--- src/rtl/keypad_scan_fifo.sv ---
// Keypad matrix scanner: synchronises and debounces active-low row returns, encodes
// each accepted press as row*COLS+col, and queues codes in a FIFO with sticky overflow.
module keypad_scan_fifo #(
    parameter int ROWS            = 4,
    parameter int COLS            = 4,
    parameter int SCAN_DIV        = 4,
    parameter int DEBOUNCE_CYCLES = 8,
    parameter int REPEAT_CYCLES   = 0,
    parameter int FIFO_DEPTH      = 4,
    localparam int CODE_W         = $clog2(ROWS*COLS),
    localparam int CNT_W          = $clog2(FIFO_DEPTH+1)
) (
    input  logic              clk,
    input  logic              nRST,
    input  logic [ROWS-1:0]   RowIn,
    output logic [COLS-1:0]   ColOut,
    output logic [CODE_W-1:0] key_code,
    output logic              key_valid,
    input  logic              key_ready,
    output logic [CNT_W-1:0]  key_count,
    output logic              overflow,
    input  logic              ovf_clr
);
    localparam int RW = (ROWS > 1) ? $clog2(ROWS) : 1;
    localparam int CW = $clog2(COLS);
    localparam int DW = (SCAN_DIV > 1) ? $clog2(SCAN_DIV) : 1;
    localparam int BW = $clog2(DEBOUNCE_CYCLES+1);
    localparam int PW = (REPEAT_CYCLES > 0) ? $clog2(REPEAT_CYCLES+1) : 1;
    localparam int AW = $clog2(FIFO_DEPTH);
    localparam logic [COLS-1:0] COL_ONE = {{(COLS-1){1'b0}}, 1'b1};

    localparam logic [1:0] ST_SCAN     = 2'd0;
    localparam logic [1:0] ST_DEBOUNCE = 2'd1;
    localparam logic [1:0] ST_HELD     = 2'd2;
    localparam logic [1:0] ST_RELEASE  = 2'd3;

    logic [ROWS-1:0]   sync1_r, rs_r;
    logic [1:0]        state_r, state_nxt_s;
    logic [CW-1:0]     col_r, col_nxt_s, col_inc_s;
    logic [COLS-1:0]   col_out_r;
    logic [RW-1:0]     row_r, row_nxt_s, low_row_s;
    logic [DW-1:0]     dwell_r, dwell_nxt_s;
    logic [BW-1:0]     cnt_r, cnt_nxt_s, cnt_inc_s;
    logic [PW-1:0]     rep_r, rep_nxt_s, rep_inc_s;
    logic              push_s, any_low_s, row_bit_s;
    logic [CODE_W-1:0] code_s;

    logic [CODE_W-1:0] mem_r [FIFO_DEPTH];
    logic [AW-1:0]     wr_ptr_r, rd_ptr_r;
    logic [CNT_W-1:0]  count_r;
    logic              overflow_r, full_s, pop_s, wr_s, ovf_set_s;

    // Two-flop synchroniser on the raw rows, idle value all ones
    always_ff @(posedge clk or negedge nRST) begin
        if (!nRST) begin
            sync1_r <= {ROWS{1'b1}};
            rs_r    <= {ROWS{1'b1}};
        end else begin
            sync1_r <= RowIn;
            rs_r    <= sync1_r;
        end
    end

    // Lowest-index low row wins when several rows return in one column
    always_comb begin
        low_row_s = {RW{1'b0}};
        for (int i = ROWS-1; i >= 0; i--) begin
            low_row_s = rs_r[i] ? low_row_s : RW'(i);
        end
    end

    assign any_low_s = ~&rs_r;
    assign row_bit_s = rs_r[row_r];
    assign col_inc_s = (col_r == CW'(COLS-1)) ? {CW{1'b0}} : col_r + CW'(1);
    assign cnt_inc_s = cnt_r + BW'(1);
    assign rep_inc_s = rep_r + PW'(1);
    assign code_s    = CODE_W'(32'(row_r) * COLS + 32'(col_r));

    // Scan / debounce / hold / release next-state logic
    always_comb begin
        state_nxt_s = state_r;
        col_nxt_s   = col_r;
        row_nxt_s   = row_r;
        dwell_nxt_s = dwell_r;
        cnt_nxt_s   = cnt_r;
        rep_nxt_s   = rep_r;
        push_s      = 1'b0;
        case (state_r)
            ST_SCAN: begin
                if (dwell_r == DW'(SCAN_DIV-1)) begin
                    dwell_nxt_s = {DW{1'b0}};
                    if (any_low_s) begin
                        row_nxt_s   = low_row_s;
                        cnt_nxt_s   = {BW{1'b0}};
                        state_nxt_s = ST_DEBOUNCE;
                    end else begin
                        col_nxt_s = col_inc_s;
                    end
                end else begin
                    dwell_nxt_s = dwell_r + DW'(1);
                end
            end
            ST_DEBOUNCE: begin
                if (!row_bit_s) begin
                    if (cnt_inc_s == BW'(DEBOUNCE_CYCLES)) begin
                        push_s      = 1'b1;
                        rep_nxt_s   = {PW{1'b0}};
                        state_nxt_s = ST_HELD;
                    end else begin
                        cnt_nxt_s = cnt_inc_s;
                    end
                end else begin
                    dwell_nxt_s = {DW{1'b0}};
                    state_nxt_s = ST_SCAN;
                end
            end
            ST_HELD: begin
                if (row_bit_s) begin
                    cnt_nxt_s   = {BW{1'b0}};
                    state_nxt_s = ST_RELEASE;
                end else if (REPEAT_CYCLES > 0) begin
                    if (rep_inc_s == PW'(REPEAT_CYCLES)) begin
                        push_s    = 1'b1;
                        rep_nxt_s = {PW{1'b0}};
                    end else begin
                        rep_nxt_s = rep_inc_s;
                    end
                end else begin
                    rep_nxt_s = {PW{1'b0}};
                end
            end
            ST_RELEASE: begin
                if (row_bit_s) begin
                    if (cnt_inc_s == BW'(DEBOUNCE_CYCLES)) begin
                        col_nxt_s   = col_inc_s;
                        dwell_nxt_s = {DW{1'b0}};
                        state_nxt_s = ST_SCAN;
                    end else begin
                        cnt_nxt_s = cnt_inc_s;
                    end
                end else begin
                    // Bounce back to held: repeat timing restarts, no new push
                    rep_nxt_s   = {PW{1'b0}};
                    state_nxt_s = ST_HELD;
                end
            end
            default: begin
                dwell_nxt_s = {DW{1'b0}};
                state_nxt_s = ST_SCAN;
            end
        endcase
    end

    // Scan FSM registers, with the one-cold column drive kept registered
    always_ff @(posedge clk or negedge nRST) begin
        if (!nRST) begin
            state_r   <= ST_SCAN;
            col_r     <= {CW{1'b0}};
            col_out_r <= ~COL_ONE;
            row_r     <= {RW{1'b0}};
            dwell_r   <= {DW{1'b0}};
            cnt_r     <= {BW{1'b0}};
            rep_r     <= {PW{1'b0}};
        end else begin
            state_r   <= state_nxt_s;
            col_r     <= col_nxt_s;
            col_out_r <= ~(COL_ONE << col_nxt_s);
            row_r     <= row_nxt_s;
            dwell_r   <= dwell_nxt_s;
            cnt_r     <= cnt_nxt_s;
            rep_r     <= rep_nxt_s;
        end
    end

    assign full_s    = (count_r == CNT_W'(FIFO_DEPTH));
    assign pop_s     = (count_r != {CNT_W{1'b0}}) && key_ready;
    assign wr_s      = push_s && (!full_s || pop_s);
    assign ovf_set_s = push_s && full_s && !pop_s;

    // Key storage; stale entries are harmless because the head is masked when empty
    always_ff @(posedge clk) begin
        if (wr_s) begin
            mem_r[wr_ptr_r] <= code_s;
        end else begin
            mem_r[wr_ptr_r] <= mem_r[wr_ptr_r];
        end
    end

    // FIFO pointers, occupancy and sticky overflow (set beats clear)
    always_ff @(posedge clk or negedge nRST) begin
        if (!nRST) begin
            wr_ptr_r   <= {AW{1'b0}};
            rd_ptr_r   <= {AW{1'b0}};
            count_r    <= {CNT_W{1'b0}};
            overflow_r <= 1'b0;
        end else begin
            if (wr_s) wr_ptr_r <= wr_ptr_r + AW'(1);
            else      wr_ptr_r <= wr_ptr_r;
            if (pop_s) rd_ptr_r <= rd_ptr_r + AW'(1);
            else       rd_ptr_r <= rd_ptr_r;
            case ({wr_s, pop_s})
                2'b10:   count_r <= count_r + CNT_W'(1);
                2'b01:   count_r <= count_r - CNT_W'(1);
                default: count_r <= count_r;
            endcase
            if (ovf_set_s)    overflow_r <= 1'b1;
            else if (ovf_clr) overflow_r <= 1'b0;
            else              overflow_r <= overflow_r;
        end
    end

    assign ColOut    = col_out_r;
    assign key_valid = (count_r != {CNT_W{1'b0}});
    assign key_code  = key_valid ? mem_r[rd_ptr_r] : {CODE_W{1'b0}};
    assign key_count = count_r;
    assign overflow  = overflow_r;
endmodule

--- config.mk ---
export PLATFORM = asap7
export DESIGN_NAME = keypad_scan_fifo
export DESIGN_NICKNAME = d
export VERILOG_FILES = /design/src/rtl/keypad_scan_fifo.sv
export SDC_FILE = /design/constraint.sdc
export NUM_CORES = 1
export LEC_CHECK = 0
export BUFFER_PORTS_ARGS = -buffer_cell BUFx2_ASAP7_75t_R
export CELL_PAD_IN_SITES_DETAIL_PLACEMENT = 1
export CELL_PAD_IN_SITES_GLOBAL_PLACEMENT = 1
export CORE_MARGIN = 1
export CORE_UTILIZATION = 35
export CORNER = BC
export CTS_CLUSTER_DIAMETER = 10
export CTS_CLUSTER_SIZE = 24
export DETAILED_ROUTE_END_ITERATION = 12
export PLACE_DENSITY = 0.73
export SYNTH_ARGS = -nofsm -noshare
export SYNTH_HDL_FRONTEND = slang
export SYNTH_SLANG_ARGS = --single-unit
--- constraint.sdc ---
# times in ps, capacitances in fF
create_clock -name clk -period 450 [get_ports clk]
set_input_delay 45 -clock clk [delete_from_list [all_inputs] [get_ports clk]]
set_output_delay 45 -clock clk [all_outputs]
set_load 1 [all_outputs]
==> metrics.txt, run 1 <==
status=completed; final setup TNS=0 ps; Clock Sink Count=48; synth top area cells=DFFASRHQNx1, DFFHQNx1, OA21x2, INVx1, OR4x1; Reg clk slew, reported paths=32 ps; Startpoint Class=register; final net count=331; syn_area_per_cell=0.139 sq um; Buffers on Ports=20; Async S/R FF share, synth=0.667; Synth Warn #=1; # diodes=0; Critical Path RT=405 ps; post-synth top area share=0.317; Fill cells=roughly 670; ratio of cells with drive above 1 in the final layout=0.284; Total Wirelength=657 um; register area share after synthesis=0.439; top cell family by delay on the critical path=flip-flops; top-count cell post-synth=INVx1; First-pass DRT Iterations=4; Synth cell types=37; Hold Vio Cnt, Final=0; PnR Total Power=0.504 mW; Least-Margin Pin Slew=135 ps; M2 WL=276 um; TritonCTS Buffers=5; antenna-violating nets left=0; CTS tree=done; WHS Endpoint=overflow; slowest CP cell=DFFASRHQNx1; pwr dens=approximately 12000 nW/um^2; Hold Startpoint=ovf_clr; HP Class=in2reg; Clock Path Buffers=2; Rel. slew slack=0.578; Core Area=107 sq um; pin count of the biggest net entering global routing=33; CP bufs+invs=1; Max Clock Skew=4.58 ps; die area=about 160 sq um; Final Hold Slack=3.77 ps; Die Span Y=12.5 um; hpwl dp=508 um; Max-Cap Viols=0; Layout area overhead=12.6%; number of stages on the worst hold path=2; M3 WL=335 um; Max VDD drop=3.51 mV; crit path cell chain=NAND2x1 -> OA211x2 -> OA21x2 -> BUFx2; main flop type after synthesis=DFFASRHQNx1; final RePlAce weighted congestion=0.535; vias in the first global route=2422; M4 wire len=roughly 33 um; reg2reg start=state_r[0]; area of the multi-input gates=18.0 sq um; Mapped Cells=276; # rows=38; cells on worst reg2reg path=4; Clock H-tree levels=2; Slowest Stage Delay on Critical Path=roughly 90 ps; fin crit period=roughly 260 ps; Synth Register Bits=48; post-synthesis cell area=38.3 sq um; setup violators final=0; Via-to-Cell Ratio=between 6 and 7; fin crit share=0.568; first-pass GRT wire length=about 1100 um; Initial Util=0.358; worst-path maximum fanout=18; post-synth top area cell=DFFASRHQNx1; Seq. cell area=about 17 sq um; crit path kind=reg2out; global route overflow=0; RR Endpoint=mem_r[3][2]; RSZ-0062 raised after global routing=no; DRT iter0 DRCs=97; die span in x=12.5 um; root buf cell=BUFx2; vias post-DR=2516; FF-to-FF setup slack=203 ps; f_max=3910 MHz; DR DRC count=0; Worst setup EP type=output port; num ports=21; wire per inst=1.64 um; Leak=between 20 and 25 nW; fin. max-slew vios=0; worst-skew pair later-pin latency=42 ps; GRT Overall Usage=0.0550; arrival time worst endpoint=211 ps; commonest cells in the netlist=INVx1, DFFASRHQNx1, OA21x2
[repair_timing]
action | in CTS | in global routing
hold buffers | 4 | 0
setup buffers | 0 | 0
resized for setup | 0 | 0
endpoints found under the hold margin | 4 | 0
[power breakdown]
group | internal [mW] | switching [mW]
combinational | 0.0991 | 0.0925
clock | 0.0330 | 0.0507
sequential | 0.179 | 0.0494
[placed cells by master (no fill, tap or decap), types with 2 or more instances in the layout]
cell         count
INVx2            4
OA211x2         10
DFFASRHQNx1     32
INVx1           45
NAND2x1         17
OR5x1            3
AO21x1           7
OR4x1           16
AOI211x1         3
AND4x1          10
OR3x1            6
AO221x1          2
DFFHQNx1        16
OAI21x1          4
OA21x2          24
AO211x2          4
AND2x2           8
OA31x2           3
TIEHIx1         32
NOR2x1          11
XNOR2x2          4
AND3x1          14
AOI21x1          6
AO22x1           2
BUFx2           29
[registers in the layout (all words and copies together) (netlist names)]
| register | count |
|---|---|
| mem_r | 16 |
| col_r | 2 |
| key_count | 3 |
| row_r | 2 |
| rs_r | 4 |
| cnt_r | 4 |
| rd_ptr_r | 2 |
| ColOut | 4 |
| overflow | 1 |
| state_r | 2 |
| dwell_r | 2 |
| wr_ptr_r | 2 |
| sync1_r | 4 |
[layer usage]
layer  vias to the layer above  global-route usage  part of all wire
M4                          16              0.0173             0.050
M6                           0                   0                 0
M7                           -                   0                 0
M3                          73               0.115              0.51
M5                           0              0.0122             0.017
M2                        1417               0.124              0.42
M1                        1010                   -                 -
[per-stage QoR]
| step | instance area (sq um) | setup WS, ps | util | cells |
|---|---|---|---|---|
| floorplan | 39.7 | 238 | - | 307 |
| global placement | 42.1 | 213 | 0.394 | 388 |
| detailed placement | 42.1 | 209 | 0.394 | 388 |
| CTS | 43.1 | 193 | 0.403 | 400 |
| global route | 43.1 | 186 | 0.403 | 400 |
| finish | 43.1 | 194 | 0.403 | 400 |
[cell families after synthesis]
family / share of synthesized area
AOI/OAI and AO/OA: 0.230
other: 0.00114
and+or+nand+nor: 0.220
xor gates and xnor gates: 0.0209
DFF: 0.439
buffers and inverters: 0.0898
[how the worst max path moves through the flow]
stage                             end  slack [ps]  cells after the start   startpoint
after floorplan           mem_r[0][0]         238                      7     cnt_r[1]
after detailed placement  mem_r[3][3]         209                      5     row_r[0]
final                     key_code[3]         194                      4  rd_ptr_r[0]
after CTS                 key_code[3]         193                      4  rd_ptr_r[0]
after global routing      key_code[3]         186                      4  rd_ptr_r[0]
after global placement    mem_r[3][0]         213                      4   state_r[0]
[layout make-up]
class | count | area share
Multi-Input combinational cell | 163 | 0.418
Timing Repair Buffer | 24 | 0.0406
Clock inverter | 1 | 0.00169
Inverter | 49 | 0.0511
Tap cell | 76 | 0.0514
Tie cell | 32 | 0.0325
Clock buffer | 7 | 0.0152
Sequential cell | 48 | 0.390
Power figures use the tool's default switching activity.
==> run 2: changes to the inputs <==
Clock period 450 ps to 250 ps, I/O delays scaled along.
==> run 2 against run 1 <==
Register-to-register slack got worse by 180 ps. Sequential power increased by 75%. Hold slack got worse by 1.6 ps. Clock-buffer cell count unchanged. Via count increased by 3.9%. Die area unchanged. Clock skew decreased by 0.16 ps. Combinational power increased by 97%. Non-clock buffer count increased by 17.
==> metrics.txt, run 2 (synthesis gave the netlist of run 1 again) <==
status=completed (unchanged); most common cell after layout, fill and taps aside=INVx1 (unchanged); f_max=4340 MHz; number of stages on the worst hold path=3 (was 2); Clock H-tree levels=2 (unchanged); Max VDD drop=7.44 mV (was 3.51 mV); most frequent cells in the layout=INVx1, BUFx2, DFFASRHQNx1, TIEHIx1, OA21x2 (was INVx1, DFFASRHQNx1, TIEHIx1); final core utilization=0.417 (was 0.403); Fill cells=671 (unchanged); DR DRC count=0 (unchanged); crit path kind=reg2reg (was reg2out); WHS Endpoint=sync1_r[3] (was overflow); slowest CP cell=DFFASRHQNx1 (unchanged); DRT iter0 DRCs=80 (was 97); final setup TNS=0 ps (unchanged); Core Area=107 sq um (unchanged); global route overflow=0 (unchanged); placed cell count=395 (was 388); Hold Vio Cnt, Final=0 (unchanged); Layout area overhead=16.3% (was 12.6%); TritonCTS Buffers=5 (unchanged); wire per inst=1.70 um (was 1.64 um); setup violators final=0 (unchanged); Via-to-Cell Ratio=6.27 (was 6.29); pwr dens=21200 nW/um^2 (was 11700 nW/um^2); worst-skew pair later-pin latency=42 ps (about the same); area of the multi-input gates=18.0 sq um (unchanged); Startpoint Class=register (unchanged); Max Clock Skew=4.42 ps (was 4.58 ps); final RePlAce weighted congestion=0.519 (was 0.535); Buffers on Ports=20 (unchanged); Total Wirelength=709 um (was 657 um); HP Class=in2reg (unchanged); fin. max-slew vios=0 (unchanged); Clock Sink Count=48 (unchanged); Clock Path Buffers=2 (unchanged); # resized after CTS=0 (unchanged); crit path cell chain=INVx2 -> AOI211x1 -> OR3x1 -> BUFx3 -> OR4x1 -> OA21x2 (was NAND2x1 -> OA211x2 -> OA21x2 -> BUFx2); RSZ-0062 raised after global routing=no (unchanged); Design Area, Final=44.6 sq um (was 43.1 sq um); # diodes=0 (unchanged); Slowest Stage Delay on Critical Path=60 ps (was 88 ps); arrival time worst endpoint=272 ps (was 211 ps); fin crit share=0.922; setup bufs post-CTS=0 (unchanged); First-pass DRT Iterations=2 (was 4); CTS tree=done (unchanged); cells on worst reg2reg path=6 (was 4); # rows=38 (unchanged); first-pass GRT wire length=1180 um (was 1110 um); root buf cell=BUFx2 (unchanged); max reg flops=16 (unchanged); Max-Cap Viols=0 (unchanged); Hold Startpoint=RowIn[3] (was ovf_clr); final net count=348 (was 331); Leak=23.6 nW (was 22.3 nW); reg2reg start=row_r[0] (was state_r[0]); vias post-DR=2615 (was 2516); Least-Margin Pin Slew=127 ps (was 135 ps); Largest Register=mem_r (unchanged); hpwl dp=537 um (was 508 um); RR Endpoint=mem_r[2][1] (was mem_r[3][2]); FF-to-FF setup slack=20 ps (was 203 ps); Final Hold Slack=2.22 ps (was 3.77 ps); Worst setup EP type=register (was output port); Initial Util=0.358 (unchanged); Non-Filler Instances=417 (was 400); placed instance area=42.7 sq um (was 42.1 sq um); die span in x=12.5 um (unchanged); Seq. cell area=16.8 sq um (unchanged); vias in the first global route=2517 (was 2422); Die Span Y=12.5 um (unchanged); GRT Overall Usage=0.0583 (was 0.0550); Rel. slew slack=0.603 (was 0.578); Reg clk slew, reported paths=33 ps (was 32 ps); ratio of cells with drive above 1 in the final layout=0.320 (was 0.284); die area=155 sq um (unchanged); antenna-violating nets left=0 (unchanged); fin crit period=230 ps; num ports=21 (unchanged); worst-path maximum fanout=12 (was 18); pin count of the biggest net entering global routing=33 (unchanged); Critical Path RT=292 ps (was 405 ps)
[run 2: changes by cell type in the layout (fill, tap and decap cells not counted), sizes merged]
cell / change
BUF: +17
[run 2: worst max-delay path by stage]
| stage | from | end | slack (ps) | cells after the start |
|---|---|---|---|---|
| final | row_r[0] | mem_r[2][1] | 20 | 6 |
| after CTS | rd_ptr_r[0] | key_code[3] | 20 | 4 |
| after global routing | rd_ptr_r[0] | key_code[3] | 11 | 4 |
| after detailed placement | row_r[0] | mem_r[1][0] | 21 | 6 |
| after floorplan | cnt_r[1] | mem_r[0][0] | 38 | 7 |
| after global placement | row_r[0] | mem_r[1][1] | 24 | 6 |
[run 2: power by group]
group | internal, mW | switching (mW) | total [mW]
combinational | 0.194 | 0.185 | 0.379
sequential | 0.322 | 0.0779 | 0.400
clock | 0.0740 | 0.0935 | 0.167
[run 2: stage by stage]
stage | power (mW) | setup WS [ps]
6_report | 0.947 | 19.5
5_1_grt | 0.984 | 11.3
4_1_cts | 0.950 | 19.5
3_5_place_dp | 0.785 | 21.2
3_3_place_gp | 0.777 | 24.4
2_1_floorplan | 0.717 | 38.1
[run 2: timing repair]
action / 4_1_cts / 5_1_grt
hold endpoints to repair: 8 / 3
endpoints found under the setup margin: 0 / 0
hold buffers: 11 / 3
[run 2: final cells by class]
class / count / share of cell area
tap: 76 / 0.0497
clock inverter: 1 / 0.00131
sequential: 48 / 0.377
inverter: 49 / 0.0494
tie: 32 / 0.0314
timing repair buffer: 41 / 0.0694
multi-input combinational: 163 / 0.404
clock buffer: 7 / 0.0173
[run 2: layer usage]
| metal | global-route usage | part of all wire | wire length [um] |
|---|---|---|---|
| M2 | 0.131 | 0.41 | 291 |
| M3 | 0.124 | 0.52 | 370 |
| M4 | 0.0162 | 0.048 | 34 |
| M5 | 0.0125 | 0.017 | 12 |
| M6 | 0 | 0 | 0 |
| M7 | 0 | 0 | 0 |
[run 2: critical path: cells and delay by family, from the launching register on]
kind | cells | cell delay (ps)
buffers and inverters | 2 | 52
AND/OR/NAND/NOR | 2 | 70
flip-flops | 1 | 60
AO/OA/AOI/OAI | 2 | 46
==> run 3: changes to the inputs <==
Settings changed: SETUP_SLACK_MARGIN set to 20.0.
==> run 3 against run 2 <==
Critical path depth decreased by 1. First-iteration DRC count decreased by 5.0%. Sequential power decreased by 5.0%.
==> metrics.txt, run 3 (synthesis gave the netlist of run 1 again) <==
arrival time worst endpoint=255 ps (was 272 ps); first-pass GRT wire length=1180 um (about the same); Clock H-tree levels=2 (unchanged); fin. max-slew vios=0 (unchanged); HP Class=in2reg (unchanged); DRT iter0 DRCs=76 (was 80); Hold Vio Cnt, Final=0 (unchanged); placed cell count=395 (unchanged); Reg clk slew, reported paths=32 ps (was 33 ps); pwr dens=21300 nW/um^2 (was 21200 nW/um^2); global route overflow=0 (unchanged); Initial Util=0.358 (unchanged); M4 wire len=33 um (was 34 um); crit path kind=reg2reg (unchanged); Startpoint Class=register (unchanged); Fill cells=673 (was 671); pin count of the biggest net entering global routing=33 (unchanged); TritonCTS Buffers=5 (unchanged); vias post-DR=2627 (was 2615); num ports=21 (unchanged); final RePlAce weighted congestion=0.519 (unchanged); antenna-violating nets left=0 (unchanged); Leak=24.1 nW (was 23.6 nW); f_max=4510 MHz (was 4340 MHz); Slowest Stage Delay on Critical Path=63 ps (was 60 ps); Layout area overhead=17.4% (was 16.3%); RSZ-0062 raised after global routing=no (unchanged); fin crit period=222 ps (was 230 ps); First-pass DRT Iterations=2 (unchanged); hpwl dp=537 um (unchanged); Least-Margin Pin Slew=127 ps (about the same); Via-to-Cell Ratio=6.24 (was 6.27); most common cell after layout, fill and taps aside=INVx1 (unchanged); Total Wirelength=708 um (was 709 um); Max VDD drop=9.37 mV (was 7.44 mV); vias in the first global route=2519 (was 2517); Non-Filler Instances=421 (was 417); die span in x=12.5 um (unchanged); # diodes=0 (unchanged); GRT Overall Usage=0.0583 (about the same); setup violators final=0 (unchanged); Clock Path Buffers=2 (unchanged); die area=155 sq um (unchanged); root buf cell=BUFx2 (unchanged); Critical Path RT=284 ps (was 292 ps); worst-skew pair later-pin latency=42 ps (about the same); Core Area=107 sq um (unchanged); crit path cell chain=INVx2 -> AND5x1 -> AND3x1 -> AND4x1 -> OA21x2 (was INVx2 -> AOI211x1 -> OR3x1 -> BUFx3 -> OR4x1 -> OA21x2); Clock Sink Count=48 (unchanged); ratio of cells with drive above 1 in the final layout=0.328 (was 0.320); Final Hold Slack=2.75 ps (was 2.22 ps); CTS tree=done (unchanged); slowest CP cell=DFFASRHQNx1 (unchanged); DR DRC count=0 (unchanged); M2 WL=291 um (unchanged); status=completed (unchanged); final net count=352 (was 348); max reg flops=16 (unchanged); wire per inst=1.68 um (was 1.70 um); fin crit share=0.888 (was 0.922); final setup TNS=0 ps (unchanged); Die Span Y=12.5 um (unchanged); M3 WL=371 um (was 370 um); Buffers on Ports=20 (unchanged); Largest Register=mem_r (unchanged); # rows=38 (unchanged); Max Clock Skew=3.97 ps (was 4.42 ps); Max-Cap Viols=0 (unchanged); DR top layer=M5 (unchanged); Rel. slew slack=0.604 (was 0.603); Worst setup EP type=register (unchanged); most frequent cells in the layout=INVx1, BUFx2, DFFASRHQNx1, TIEHIx1, OA21x2 (unchanged); # resized after CTS=0 (unchanged); worst-path maximum fanout=11 (was 12)
==> run 3: changes by cell type in the layout (fill, tap and decap cells not counted), sizes merged <==
cell and delta:
BUF +4
==> run 3: timing repair <==
action,4_1_cts,5_1_grt
endpoints found under the hold margin,8,3
hold buffers,11,3
setup buffers,1,3
setup endpoints to repair,1,18
==> run 3: final cells by class <==
type	count	area [sq um]	share of cell area
clock buffer	7	0.773	0.0172
clock inverter	1	0.0583	0.00130
inverter	49	2.20	0.0490
multi-input combinational	163	18.0	0.401
sequential	48	16.8	0.374
tap	76	2.22	0.0493
tie	32	1.40	0.0311
timing repair buffer	45	3.50	0.0778
==> run 3: power breakdown <==
group	total, mW	internal, mW	switching, mW
Combinational	0.411	0.204	0.207
Clock	0.167	0.0740	0.0929
Sequential	0.380	0.322	0.0580
==> run 3: path summary, 6_finish.rpt <==
kind,slack (ps),end,startpoint,cells past startpoint
worst max-delay path,28,mem_r[1][0],state_r[0],5
worst min-delay path,3,sync1_r[3],RowIn[3],3
worst max register to register,28,mem_r[1][0],state_r[0],5
worst min register to register,30,rs_r[3],sync1_r[3],1
max in group asynchronous,182,ColOut[2],nRST,2
min in group asynchronous,6,rd_ptr_r[0],nRST,2
==> run 3: critical path, delay by kind of cell (launching register included) <==
kind | cells | cell delay (ps)
compound gates | 1 | 20
buf+inv | 1 | 17
flops | 1 | 63
simple gates | 3 | 111
==> run 3: layer usage <==
metal  global-route usage  up-vias
M7                      0        -
M6                      0        0
M5                 0.0125        0
M4                 0.0162       14
M3                  0.124       70
M2                  0.131     1491
M1                      -     1052
==> run 3: stage by stage <==
step                cell area (sq um)  setup WS, ps  total power [mW]  utilization
floorplan                        39.7          38.1             0.717            -
global placement                 42.7          24.4             0.777        0.399
detailed placement               42.7          21.2             0.785        0.399
CTS                              44.5          20.5             0.956        0.416
global route                     45.0          22.5             0.997        0.421
finish                           45.0          28.1             0.958        0.421
